## config.mk

```make
export PLATFORM = ihp-sg13g2
export DESIGN_NAME = inv_butterfly_flat
export DESIGN_NICKNAME = d
export VERILOG_FILES = /design/src/rtl/inv_butterfly_pkg.sv /design/src/rtl/inv_butterfly_if.sv /design/src/rtl/inv_butterfly_cmul.sv /design/src/rtl/inv_butterfly.sv /design/src/flat_wrapper.sv
export SDC_FILE = /design/constraint.sdc
export NUM_CORES = 2
export LEC_CHECK = 0
export ABC_AREA = 1
export BUFFER_PORTS_ARGS = -buffer_cell sg13g2_buf_2
export CORE_MARGIN = 22
export CORE_UTILIZATION = 40
export DETAILED_ROUTE_END_ITERATION = 16
export HOLD_SLACK_MARGIN = 0.03
export PLACE_DENSITY = 0.58
export SYNTH_ARGS = -nofsm -noshare
export SYNTH_HDL_FRONTEND = slang
export SYNTH_SLANG_ARGS = --single-unit
```

## constraint.sdc

```tcl
create_clock -name clk -period 5 [get_ports clk]
set_clock_uncertainty 0.15 [all_clocks]
set_input_delay 0.5 -clock clk [delete_from_list [all_inputs] [get_ports clk]]
set_output_delay 0.5 -clock clk [all_outputs]
set_load 0.01 [all_outputs]
```

## src/rtl/inv_butterfly_pkg.sv

```systemverilog
// Shared FFT datapath definitions: butterfly FSM states, a complex sample type
// at the default component width, and fixed-point constants.
package fft_pkg;

    typedef enum logic [1:0] {
        IDLE = 2'd0,
        CALC = 2'd1,
        DONE = 2'd2
    } state_e;

    localparam int CPLX_W   = 32;
    localparam int FRAC_DEF = 16;

    // Complex sample at the default width; blocks built for other widths declare their own.
    typedef struct packed {
        logic signed [CPLX_W-1:0] re;
        logic signed [CPLX_W-1:0] im;
    } cplx_t;

    localparam logic [CPLX_W-1:0] FX_ONE = 32'd1 << FRAC_DEF;

    // Fixed-point one for an arbitrary number of fractional bits.
    function automatic logic [63:0] fx_one(input int frac);
        fx_one = 64'd1 << frac;
    endfunction

endpackage

```

## src/rtl/inv_butterfly_if.sv

```systemverilog
// Handshake and data bundle between the inverse butterfly and its neighbours.
// The slave side is the butterfly; the master side feeds c/d/w and drains a/b.
interface inv_butterfly_if #(
    parameter int N = 32
);
    logic         recv_val;
    logic         recv_rdy;
    logic [N-1:0] cr, cc, dr, dc, wr, wc;
    logic         send_val;
    logic         send_rdy;
    logic [N-1:0] ar, ac, br, bc;

    modport master (
        output recv_val, cr, cc, dr, dc, wr, wc, send_rdy,
        input  recv_rdy, send_val, ar, ac, br, bc
    );

    modport slave (
        input  recv_val, cr, cc, dr, dc, wr, wc, send_rdy,
        output recv_rdy, send_val, ar, ac, br, bc
    );
endinterface

```

## src/rtl/inv_butterfly_cmul.sv

```systemverilog
// Bit-serial signed multiply of t by conj(w): one bit of t per cycle, LSB first,
// with the sign bit subtracted. The final iteration's sum is exposed combinationally.
module inv_bfly_cmul
    import fft_pkg::*;
#(
    parameter int N = 32,
    parameter int D = 16
) (
    input  logic         clk,
    input  logic         reset,
    input  logic         i_start,
    input  logic [N-1:0] i_wr,
    input  logic [N-1:0] i_wc,
    input  logic [N:0]   i_tr,
    input  logic [N:0]   i_tc,
    output logic         o_done,
    output logic [N-1:0] o_br,
    output logic [N-1:0] o_bc
);
    localparam int AW = 2*N + 2;
    localparam int CW = $clog2(N + 2);

    logic          r_busy;
    logic [CW-1:0] r_cnt;
    logic [AW-1:0] r_wr_sh, r_wc_sh;
    logic [N:0]    r_tr_sh, r_tc_sh;
    logic [AW-1:0] r_acc_rr, r_acc_cc, r_acc_rc, r_acc_cr;

    logic          w_last;
    logic [AW-1:0] w_rr_nx, w_cc_nx, w_rc_nx, w_cr_nx;
    logic [AW-1:0] w_re, w_im;

    // Partial product for one bit of t; the top bit carries negative weight.
    function automatic logic [AW-1:0] pp_term(input logic bit_v, input logic neg,
                                              input logic [AW-1:0] val);
        if (!bit_v) begin
            pp_term = '0;
        end else if (neg) begin
            pp_term = -val;
        end else begin
            pp_term = val;
        end
    endfunction

    assign w_last  = (r_cnt == CW'(N));
    assign w_rr_nx = r_acc_rr + pp_term(r_tr_sh[0], w_last, r_wr_sh);
    assign w_cc_nx = r_acc_cc + pp_term(r_tc_sh[0], w_last, r_wc_sh);
    assign w_rc_nx = r_acc_rc + pp_term(r_tc_sh[0], w_last, r_wr_sh);
    assign w_cr_nx = r_acc_cr + pp_term(r_tr_sh[0], w_last, r_wc_sh);
    assign w_re    = w_rr_nx + w_cc_nx;
    assign w_im    = w_rc_nx - w_cr_nx;

    // Floor shift by d+1 then keep the low n bits (wraps, no saturation).
    assign o_br   = w_re[D+1 +: N];
    assign o_bc   = w_im[D+1 +: N];
    assign o_done = r_busy && w_last;

    // Operand load on start, then one shift-and-accumulate step per cycle.
    always_ff @(posedge clk) begin
        if (!reset) begin
            r_busy   <= 1'b0;
            r_cnt    <= '0;
            r_wr_sh  <= '0;
            r_wc_sh  <= '0;
            r_tr_sh  <= '0;
            r_tc_sh  <= '0;
            r_acc_rr <= '0;
            r_acc_cc <= '0;
            r_acc_rc <= '0;
            r_acc_cr <= '0;
        end else if (i_start) begin
            r_busy   <= 1'b1;
            r_cnt    <= '0;
            r_wr_sh  <= {{(AW-N){i_wr[N-1]}}, i_wr};
            r_wc_sh  <= {{(AW-N){i_wc[N-1]}}, i_wc};
            r_tr_sh  <= i_tr;
            r_tc_sh  <= i_tc;
            r_acc_rr <= '0;
            r_acc_cc <= '0;
            r_acc_rc <= '0;
            r_acc_cr <= '0;
        end else if (r_busy) begin
            r_busy   <= !w_last;
            r_cnt    <= r_cnt + CW'(1);
            r_wr_sh  <= r_wr_sh << 1;
            r_wc_sh  <= r_wc_sh << 1;
            r_tr_sh  <= r_tr_sh >> 1;
            r_tc_sh  <= r_tc_sh >> 1;
            r_acc_rr <= w_rr_nx;
            r_acc_cc <= w_cc_nx;
            r_acc_rc <= w_rc_nx;
            r_acc_cr <= w_cr_nx;
        end else begin
            r_busy <= 1'b0;
        end
    end
endmodule

```

## src/rtl/inv_butterfly.sv

```systemverilog
// Inverse radix-2 butterfly: a = (c+d)/2, b = conj(w)*(c-d)/2, one transaction
// in flight, val/rdy on both sides.
module inv_butterfly
    import fft_pkg::*;
#(
    parameter int N    = 32,
    parameter int D    = 16,
    parameter int MULT = 1
) (
    input  logic           clk,
    input  logic           reset,
    inv_butterfly_if.slave bus
);
    localparam bit HAS_MUL = (MULT != 0);

    state_e       r_state, w_state_nx;
    logic         w_accept;
    logic [N:0]   w_sr, w_sc, w_tr, w_tc;
    logic [N-1:0] r_ar, r_ac, r_br, r_bc;
    logic         w_cmul_done;
    logic [N-1:0] w_mbr, w_mbc;

    // n+1-bit sum/difference so full-scale inputs cannot overflow.
    assign w_sr = {bus.cr[N-1], bus.cr} + {bus.dr[N-1], bus.dr};
    assign w_sc = {bus.cc[N-1], bus.cc} + {bus.dc[N-1], bus.dc};
    assign w_tr = {bus.cr[N-1], bus.cr} - {bus.dr[N-1], bus.dr};
    assign w_tc = {bus.cc[N-1], bus.cc} - {bus.dc[N-1], bus.dc};

    generate
        if (HAS_MUL) begin : g_cmul
            inv_bfly_cmul #(.N(N), .D(D)) u_cmul (
                .clk     (clk),
                .reset   (reset),
                .i_start (w_accept),
                .i_wr    (bus.wr),
                .i_wc    (bus.wc),
                .i_tr    (w_tr),
                .i_tc    (w_tc),
                .o_done  (w_cmul_done),
                .o_br    (w_mbr),
                .o_bc    (w_mbc)
            );
        end else begin : g_nomul
            assign w_cmul_done = 1'b0;
            assign w_mbr       = '0;
            assign w_mbc       = '0;
        end
    endgenerate

    // Next-state decode; input is only taken while idle.
    always_comb begin
        w_state_nx = r_state;
        w_accept   = 1'b0;
        case (r_state)
            IDLE: begin
                if (bus.recv_val) begin
                    w_accept   = 1'b1;
                    w_state_nx = HAS_MUL ? CALC : DONE;
                end else begin
                    w_state_nx = IDLE;
                end
            end
            CALC: begin
                if (w_cmul_done) begin
                    w_state_nx = DONE;
                end else begin
                    w_state_nx = CALC;
                end
            end
            DONE: begin
                if (bus.send_rdy) begin
                    w_state_nx = IDLE;
                end else begin
                    w_state_nx = DONE;
                end
            end
            default: w_state_nx = IDLE;
        endcase
    end

    // State and result registers; a is captured at accept, b when it is known.
    always_ff @(posedge clk) begin
        if (!reset) begin
            r_state <= IDLE;
            r_ar    <= '0;
            r_ac    <= '0;
            r_br    <= '0;
            r_bc    <= '0;
        end else begin
            r_state <= w_state_nx;
            if (w_accept) begin
                r_ar <= w_sr[N:1];
                r_ac <= w_sc[N:1];
            end
            if (w_accept && !HAS_MUL) begin
                r_br <= w_tr[N:1];
                r_bc <= w_tc[N:1];
            end else if ((r_state == CALC) && w_cmul_done) begin
                r_br <= w_mbr;
                r_bc <= w_mbc;
            end
        end
    end

    assign bus.recv_rdy = (r_state == IDLE);
    assign bus.send_val = (r_state == DONE);
    assign bus.ar       = r_ar;
    assign bus.ac       = r_ac;
    assign bus.br       = r_br;
    assign bus.bc       = r_bc;
endmodule
```

## src/flat_wrapper.sv

```systemverilog
// flat-port wrapper written by rule: the top's interface ports become plain ports
module inv_butterfly_flat import fft_pkg::*;
#(
    parameter int N    = 32,
    parameter int D    = 16,
    parameter int MULT = 1
)
  (clk, reset, bus_recv_val, bus_cr, bus_cc, bus_dr, bus_dc, bus_wr, bus_wc, bus_send_rdy, bus_recv_rdy, bus_send_val, bus_ar, bus_ac, bus_br, bus_bc);
  inv_butterfly_if #(.N(N)) bus_i ();
  input  logic clk;
  input  logic reset;
  input wire logic [$bits(bus_i.recv_val)-1:0] bus_recv_val;
  input wire logic [$bits(bus_i.cr)-1:0] bus_cr;
  input wire logic [$bits(bus_i.cc)-1:0] bus_cc;
  input wire logic [$bits(bus_i.dr)-1:0] bus_dr;
  input wire logic [$bits(bus_i.dc)-1:0] bus_dc;
  input wire logic [$bits(bus_i.wr)-1:0] bus_wr;
  input wire logic [$bits(bus_i.wc)-1:0] bus_wc;
  input wire logic [$bits(bus_i.send_rdy)-1:0] bus_send_rdy;
  output wire logic [$bits(bus_i.recv_rdy)-1:0] bus_recv_rdy;
  output wire logic [$bits(bus_i.send_val)-1:0] bus_send_val;
  output wire logic [$bits(bus_i.ar)-1:0] bus_ar;
  output wire logic [$bits(bus_i.ac)-1:0] bus_ac;
  output wire logic [$bits(bus_i.br)-1:0] bus_br;
  output wire logic [$bits(bus_i.bc)-1:0] bus_bc;
  assign bus_i.recv_val = bus_recv_val;
  assign bus_i.cr = bus_cr;
  assign bus_i.cc = bus_cc;
  assign bus_i.dr = bus_dr;
  assign bus_i.dc = bus_dc;
  assign bus_i.wr = bus_wr;
  assign bus_i.wc = bus_wc;
  assign bus_i.send_rdy = bus_send_rdy;
  assign bus_recv_rdy = bus_i.recv_rdy;
  assign bus_send_val = bus_i.send_val;
  assign bus_ar = bus_i.ar;
  assign bus_ac = bus_i.ac;
  assign bus_br = bus_i.br;
  assign bus_bc = bus_i.bc;
  inv_butterfly #(.N(N), .D(D), .MULT(MULT)) u_core (.clk(clk), .reset(reset), .bus(bus_i));
endmodule
```

# Yosys cells after proc, flatten, opt, wreduce, memory -nomap -nowiden
# Index checks and enable logic that the tools add are counted.
[totals]
regBits = 599
wordCells = 60
in_bits = 196
[op_classes]
bitwise = 1
muxes = 22
reduce_logical = 6
addsub = 13
n_eq_ne = 3
[op_table]
columns = ["operator", "n"]
rows = [
  ["$mux W66", 10],
  ["$add A66 B66 Y66", 4],
  ["$mux W33", 4],
  ["$neg A66 Y66", 2],
  ["$add A32 B32 Y33", 2],
  ["$sub A32 B32 Y33", 2],
  ["$add A49 B49 Y49", 1],
  ["$sub A49 B49 Y49", 1],
  ["$add A6 B1 Y6 const B", 1],
  ["$eq A6 B6 Y1 const B", 1],
  ["$pmux W2 S3", 1],
  ["$mux W1", 5],
  ["$mux W2", 2],
  ["$eq A2 B1 Y1 const B", 1],
  ["$eq A2 B2 Y1 const B", 1],
  ["$logic_and A1 B1 Y1", 2],
  ["$logic_not A2 Y1", 1],
  ["$reduce_bool A2 Y1", 1],
  ["$reduce_or A2 Y1", 1],
  ["$logic_not A1 Y1", 1],
  ["$not A1 Y1", 1],
]

# Depth between registers and ports, before layout
[depth]
word_depth = 5
mapped_depth = 65
ltp_nobuf = 65

# Cells and area by module
# Synthesis repeated with hierarchy kept, for this count alone.
[hier_totals]
cells_unflattened = 6135
hier_area_um2 = 72515.8
[modules_own_cells]
columns = ["module", "cells_per_inst", "seq_area_each_um2", "area_each_um2", "instances"]
rows = [
  ["inv_bfly_cmul", 4681, 17978.9, 54669.4, 1],
  ["inv_butterfly", 1454, 6368.5, 17846.4, 1],
]

# Least setup slack after synthesis
# OpenSTA, ideal clock, no wires.
[synth_timing]
path_kind = "flip-flop to flip-flop"
startpoint = "register u_core.g_cmul.u_cmul.r_wr_sh[1]"
endpoint = "register u_core.r_br[31] (netlist: u_core.bus.br[31])"
period_less_slack_ns = 4.673
path_buffers = 1
setup_slack_ns = 0.327
path_stages_with_launch = 53
t_arrival_ns = 4.406
path_cell_list = "dfrbpq_1 -> buf_8 -> inv_1 -> nand4_1 -> nor2_1 -> nand2_2 -> nor2_2 -> nand3b_1 -> nor2_2 -> nand2b_1 -> nor2_2 -> nand2b_2 -> or2_2 -> nor2_2 -> nand2b_2 -> nor2_2 -> nand2b_1 -> or2_2 -> [... 17 more ...] -> xnor2_1 -> nand2_1 -> nand2_1 -> nor2b_1 -> and2_1 -> nand2_1 -> nand2_2 -> nand2_1 -> o21ai_1 -> nand2_2 -> nand2_1 -> xor2_1 -> xor2_1 -> nand2_2 -> nand2_1 -> nand2b_2 -> nor2b_2 -> nor2b_2"
[synth_via]
elab_chain_cells = 5
[synth_rtl]
columns = ["element", "line", "source"]
rows = [
  ["from (decl)", "inv_butterfly_cmul.sv:25", "logic [AW-1:0] r_wr_sh, r_wc_sh;"],
  ["from (signal assigned)", "inv_butterfly_cmul.sv:74", "r_wr_sh <= {{(AW-N){i_wr[N-1]}}, i_wr};"],
  ["from (signal assigned)", "inv_butterfly_cmul.sv:85", "r_wr_sh <= r_wr_sh << 1;"],
  ["$neg A66 Y66", "inv_butterfly_cmul.sv:39", "pp_term = -val;"],
  ["$mux W66 *", "inv_butterfly_cmul.sv:38", "end else if (neg) begin"],
  ["$mux W66 *", "inv_butterfly_cmul.sv:36", "if (!bit_v) begin"],
  ["$add A66 B66 Y66 *", "inv_butterfly_cmul.sv:46", "assign w_rr_nx = r_acc_rr + pp_term(r_tr_sh[0], w_last, r_wr_sh);"],
  ["$add A49 B49 Y49 *", "inv_butterfly_cmul.sv:50", "assign w_re = w_rr_nx + w_cc_nx;"],
  ["to (signal assigned)", "inv_butterfly.sv:96", "r_br <= w_tr[N:1];"],
  ["to (signal assigned)", "inv_butterfly.sv:99", "r_br <= w_mbr;"],
  ["to (decl)", "inv_butterfly.sv:19", "logic [N-1:0] r_ar, r_ac, r_br, r_bc;"],
]
# Mark *: on every way between the ends. The rest lies on a longest branch, timed or not.
# A chain may end at the register's enable or synchronous reset.

# Worst setup path in the final report
[layout_timing]
startpoint = "register u_core.g_cmul.u_cmul.r_wr_sh[2]"
endpoint = "register u_core.r_br[31] (netlist: u_core.bus.br[31])"
# Same word-level chain as after synthesis.

==> flow_metrics.py <==
metrics = {
    "yosys": {
        "ys_top_cells_by_count": "nand2_1 (1,259), inv_1 (663), nor2_1 (598), o21ai_1 (563), a21oi_1 (548)",
        "syn-cell-area_um2": 70640,
        "ys_types": 34,
        "yosysSeqAreaShare_pct": 34.47,
        "synth.avg_cell_area_um2": 12.11,
        "synth_top_area_cell": "dfrbpq_1",
        "yosys.area.top_type_share_pct": 34.47,
        "syn_inst": 5834,
        "yosysMostFrequentCell": "nand2_1",
        "synth_flop_cell": "dfrbpq_1",
        "synth_warnings": 1,
        "ys_top_cells_by_area": "dfrbpq_1 (34%), nand2_1 (13%), o21ai_1 (7.2%)",
        "synth-seq-cells": 497,
    },
    "sta": {
        "layout_min_cycle_time_ns": 5.362,
        "tightest_slew_ns": 0.5279,
        "drv_fanout": 1,
        "setup-violations-final": 22,
        "fin_ws_ns": -0.3617,
        "rsz0062_at_grt": "true",
        "max-slew-margin-rel_pct": 78.94,
        "slew_viol_final": 0,
        "fmax_mhz": 186.5,
        "post-route-period-util_pct": 107.2,
        "hold_violations": 0,
    },
    "cts": {
        "cts_sinks": 497,
        "insertion_delay_ns": 0.35,
        "htreeDepth": 4,
        "cts_tree": "built",
        "cts.clk_slew.worst_paths_ns": 0.03,
        "cts_max_path_buffers": 3,
        "clock-root-buffer": "buf_16",
        "cts_buffers": 80,
    },
    "outcome": {
        "violations": "fanout limit, setup timing",
        "status": "finished with violations",
    },
    "routing": {
        "routedWlPerCell_um": 21.24,
        "drtPass1Iterations": 5,
        "viasPerCell": 5.098,
        "drt-total-wl_um": 177000,
        "drc": 0,
        "drt_iter0_drc": 1777,
        "vias": 42474,
        "postRouteAntennaNets": 0,
    },
    "power": {
        "p_leak_nw": 5433,
        "peakVddDrop_uv": 8558,
        "p_total_mw": 11.79,
        "power_density_nw_per_um2": 125.6,
    },
    "worst_setup_path": {
        "cp-end-kind": "flip-flop",
        "crit_type": "reg -> reg",
        "critical_path_required_ns": 5.07,
        "cp_max_fo": 3,
        "cp_common_cell": "nand2_2",
        "slowest_delay_ns": 0.19,
        "cp-start-kind": "flip-flop",
        "cpMaxStageDelayCell": "nand4_1",
        "cp_data_arrival_time_ns": 5.43,
    },
    "final_layout": {
        "final_nets": 8526,
        "drive_gt1_share_pct": 15.70,
        "stdcell_count": 8331,
        "n_antenna_cell": 0,
        "synthToLayoutAreaGrowth_pct": 32.94,
        "utilization_pct": 53.78,
    },
    "place": {
        "port-buffer-count": 325,
        "dpl.cell_count": 7824,
        "hpwl_um": 141000,
        "place.gp.congestion": 0.5564,
    },
    "floorplan": {
        "coreArea_um2": 174600,
        "taps": 0,
        "die_w_um": 464.3,
        "dieArea_um2": 215500,
        "ios": 326,
        "initial_utilization_pct": 40.45,
        "fp.dieH_um": 464.3,
        "num_rows": 110,
    },
    "global_routing": {
        "grt_pass1_vias": 41406,
        "grt_use_metal3_pct": 17.18,
        "grt_max_degree": 17,
        "grt_usage_pct": 10.21,
        "grt-ovfl-total": 0,
        "antenna_found_initial": 1,
        "grtUsagemetal4_pct": 0.1234,
        "busiest_layer": "Metal2",
        "gr-usage-metal2_pct": 24.16,
        "grt_pass1_wl_um": 266000,
    },
    "worst_hold_path": {
        "hp-class": "reg -> reg",
    },
    "run": {
        "maxCapViolCount": 0,
    },
}
-- routing by layer --
metal	vias up	wire, um
Metal3	764	79240
Metal1	23404	-
Metal2	18293	92390
Metal4	13	5110
Metal5	-	210
-- through the flow --
stage	setup slack [ns]	area [um^2]	TNS [ns]	hold WS, ns
2_1_floorplan	0.3268	74240	0	0.1216
3_3_place_gp	-0.3801	84760	-3.062	0.1288
3_5_place_dp	-0.4660	84760	-4.478	0.1315
4_1_cts	-0.3506	91010	-3.582	0.09587
5_1_grt	-0.8732	93910	-25.70	0.06556
6_report	-0.3617	93910	-3.602	0.1354
-- flip-flops by register name, summed over array words and instances, names as in the netlist --
register and count:
u_core.g_cmul.u_cmul.r_acc_cc 49, u_core.g_cmul.u_cmul.r_acc_cr 49, u_core.g_cmul.u_cmul.r_acc_rc 49, u_core.g_cmul.u_cmul.r_acc_rr 49
u_core.g_cmul.u_cmul.r_wc_sh 49, u_core.g_cmul.u_cmul.r_wr_sh 49, u_core.g_cmul.u_cmul.r_tc_sh 33, u_core.g_cmul.u_cmul.r_tr_sh 33
u_core.bus.ac 32, u_core.bus.ar 32, u_core.bus.bc 32, u_core.bus.br 32
u_core.g_cmul.u_cmul.r_cnt 6, u_core.r_state 2, u_core.g_cmul.u_cmul.r_busy 1
-- final cells by class --
class                   instances  area [um^2]
clock buffers                  82         3720
clock inverters                 1        5.443
fillers                     10648        80720
inverters                     679         3772
multi-input cells            4333        41080
flip-flops and latches        497        24350
tie cells                     497         3607
repair buffers               2242        17380
-- cell usage in the layout, fill, tap and decap left out, types with 19 or more instances in the layout --
cell,instances
xnor2_1,292
tiehi,497
nor2b_2,28
inv_2,36
buf_16,82
buf_2,465
nor2_2,117
a21oi_1,502
buf_1,1757
inv_1,642
and2_1,25
xor2_1,109
nand2_2,462
nand2b_2,32
a21oi_2,49
a221oi_1,19
o21ai_1,563
dfrbpq_1,494
nand2_1,914
a22oi_1,119
a21o_1,41
nand2b_1,176
nor2_1,515
nor2b_1,99
nand3_1,218
-- logic make-up after synthesis --
kind of cell              count (synthesis)  synth area share [%]
and+or+nand+nor                        2639                 29.79
AOI/OAI and AO/OA                      1293                 17.29
buffers and inverters                  1003                 10.21
DFF                                     497                 34.47
xor gates and xnor gates                401                 8.240
other                                     1               0.01027
-- worst max-delay path, delay by kind of cell (launching register included) --
family                    cells  cell delay (ns)
AOI/OAI and AO/OA             3             0.41
xor gates and xnor gates      3             0.44
buffers and inverters         6             0.53
DFF                           1             0.17
and+or+nand+nor              43             3.54
-- where the power goes --
part           switching [mW]  total [mW]  internal [mW]
Clock                    1.32        3.70           2.38
Sequential              0.113        5.82           5.71
Combinational            1.33        2.27          0.934
Total                    2.76        11.8           9.03
-- path summary, 6_finish.rpt --
check	start	end	slack, ns	depth (start not counted)
worst max-delay path	u_core.g_cmul.u_cmul.r_wr_sh[2]$_SDFFE_PN0P_	u_core.bus.br[31]$_SDFFE_PN0P_	-0.36	55
worst min-delay path	u_core.bus.ac[3]$_SDFFE_PN0P_	u_core.bus.ac[3]$_SDFFE_PN0P_	0.14	2
worst max register to register	u_core.g_cmul.u_cmul.r_wr_sh[2]$_SDFFE_PN0P_	u_core.bus.br[31]$_SDFFE_PN0P_	-0.36	55
worst min register to register	u_core.bus.ac[3]$_SDFFE_PN0P_	u_core.bus.ac[3]$_SDFFE_PN0P_	0.14	2
-- timing repair --
item,4_1_cts,5_1_grt
hold buffers,0,0
pin swaps,105,234
gates cloned,0,0
setup buffers,255,256
gates resized for setup,194,456
endpoints found under the setup margin,29,94
Power figures use the tool's default switching activity.
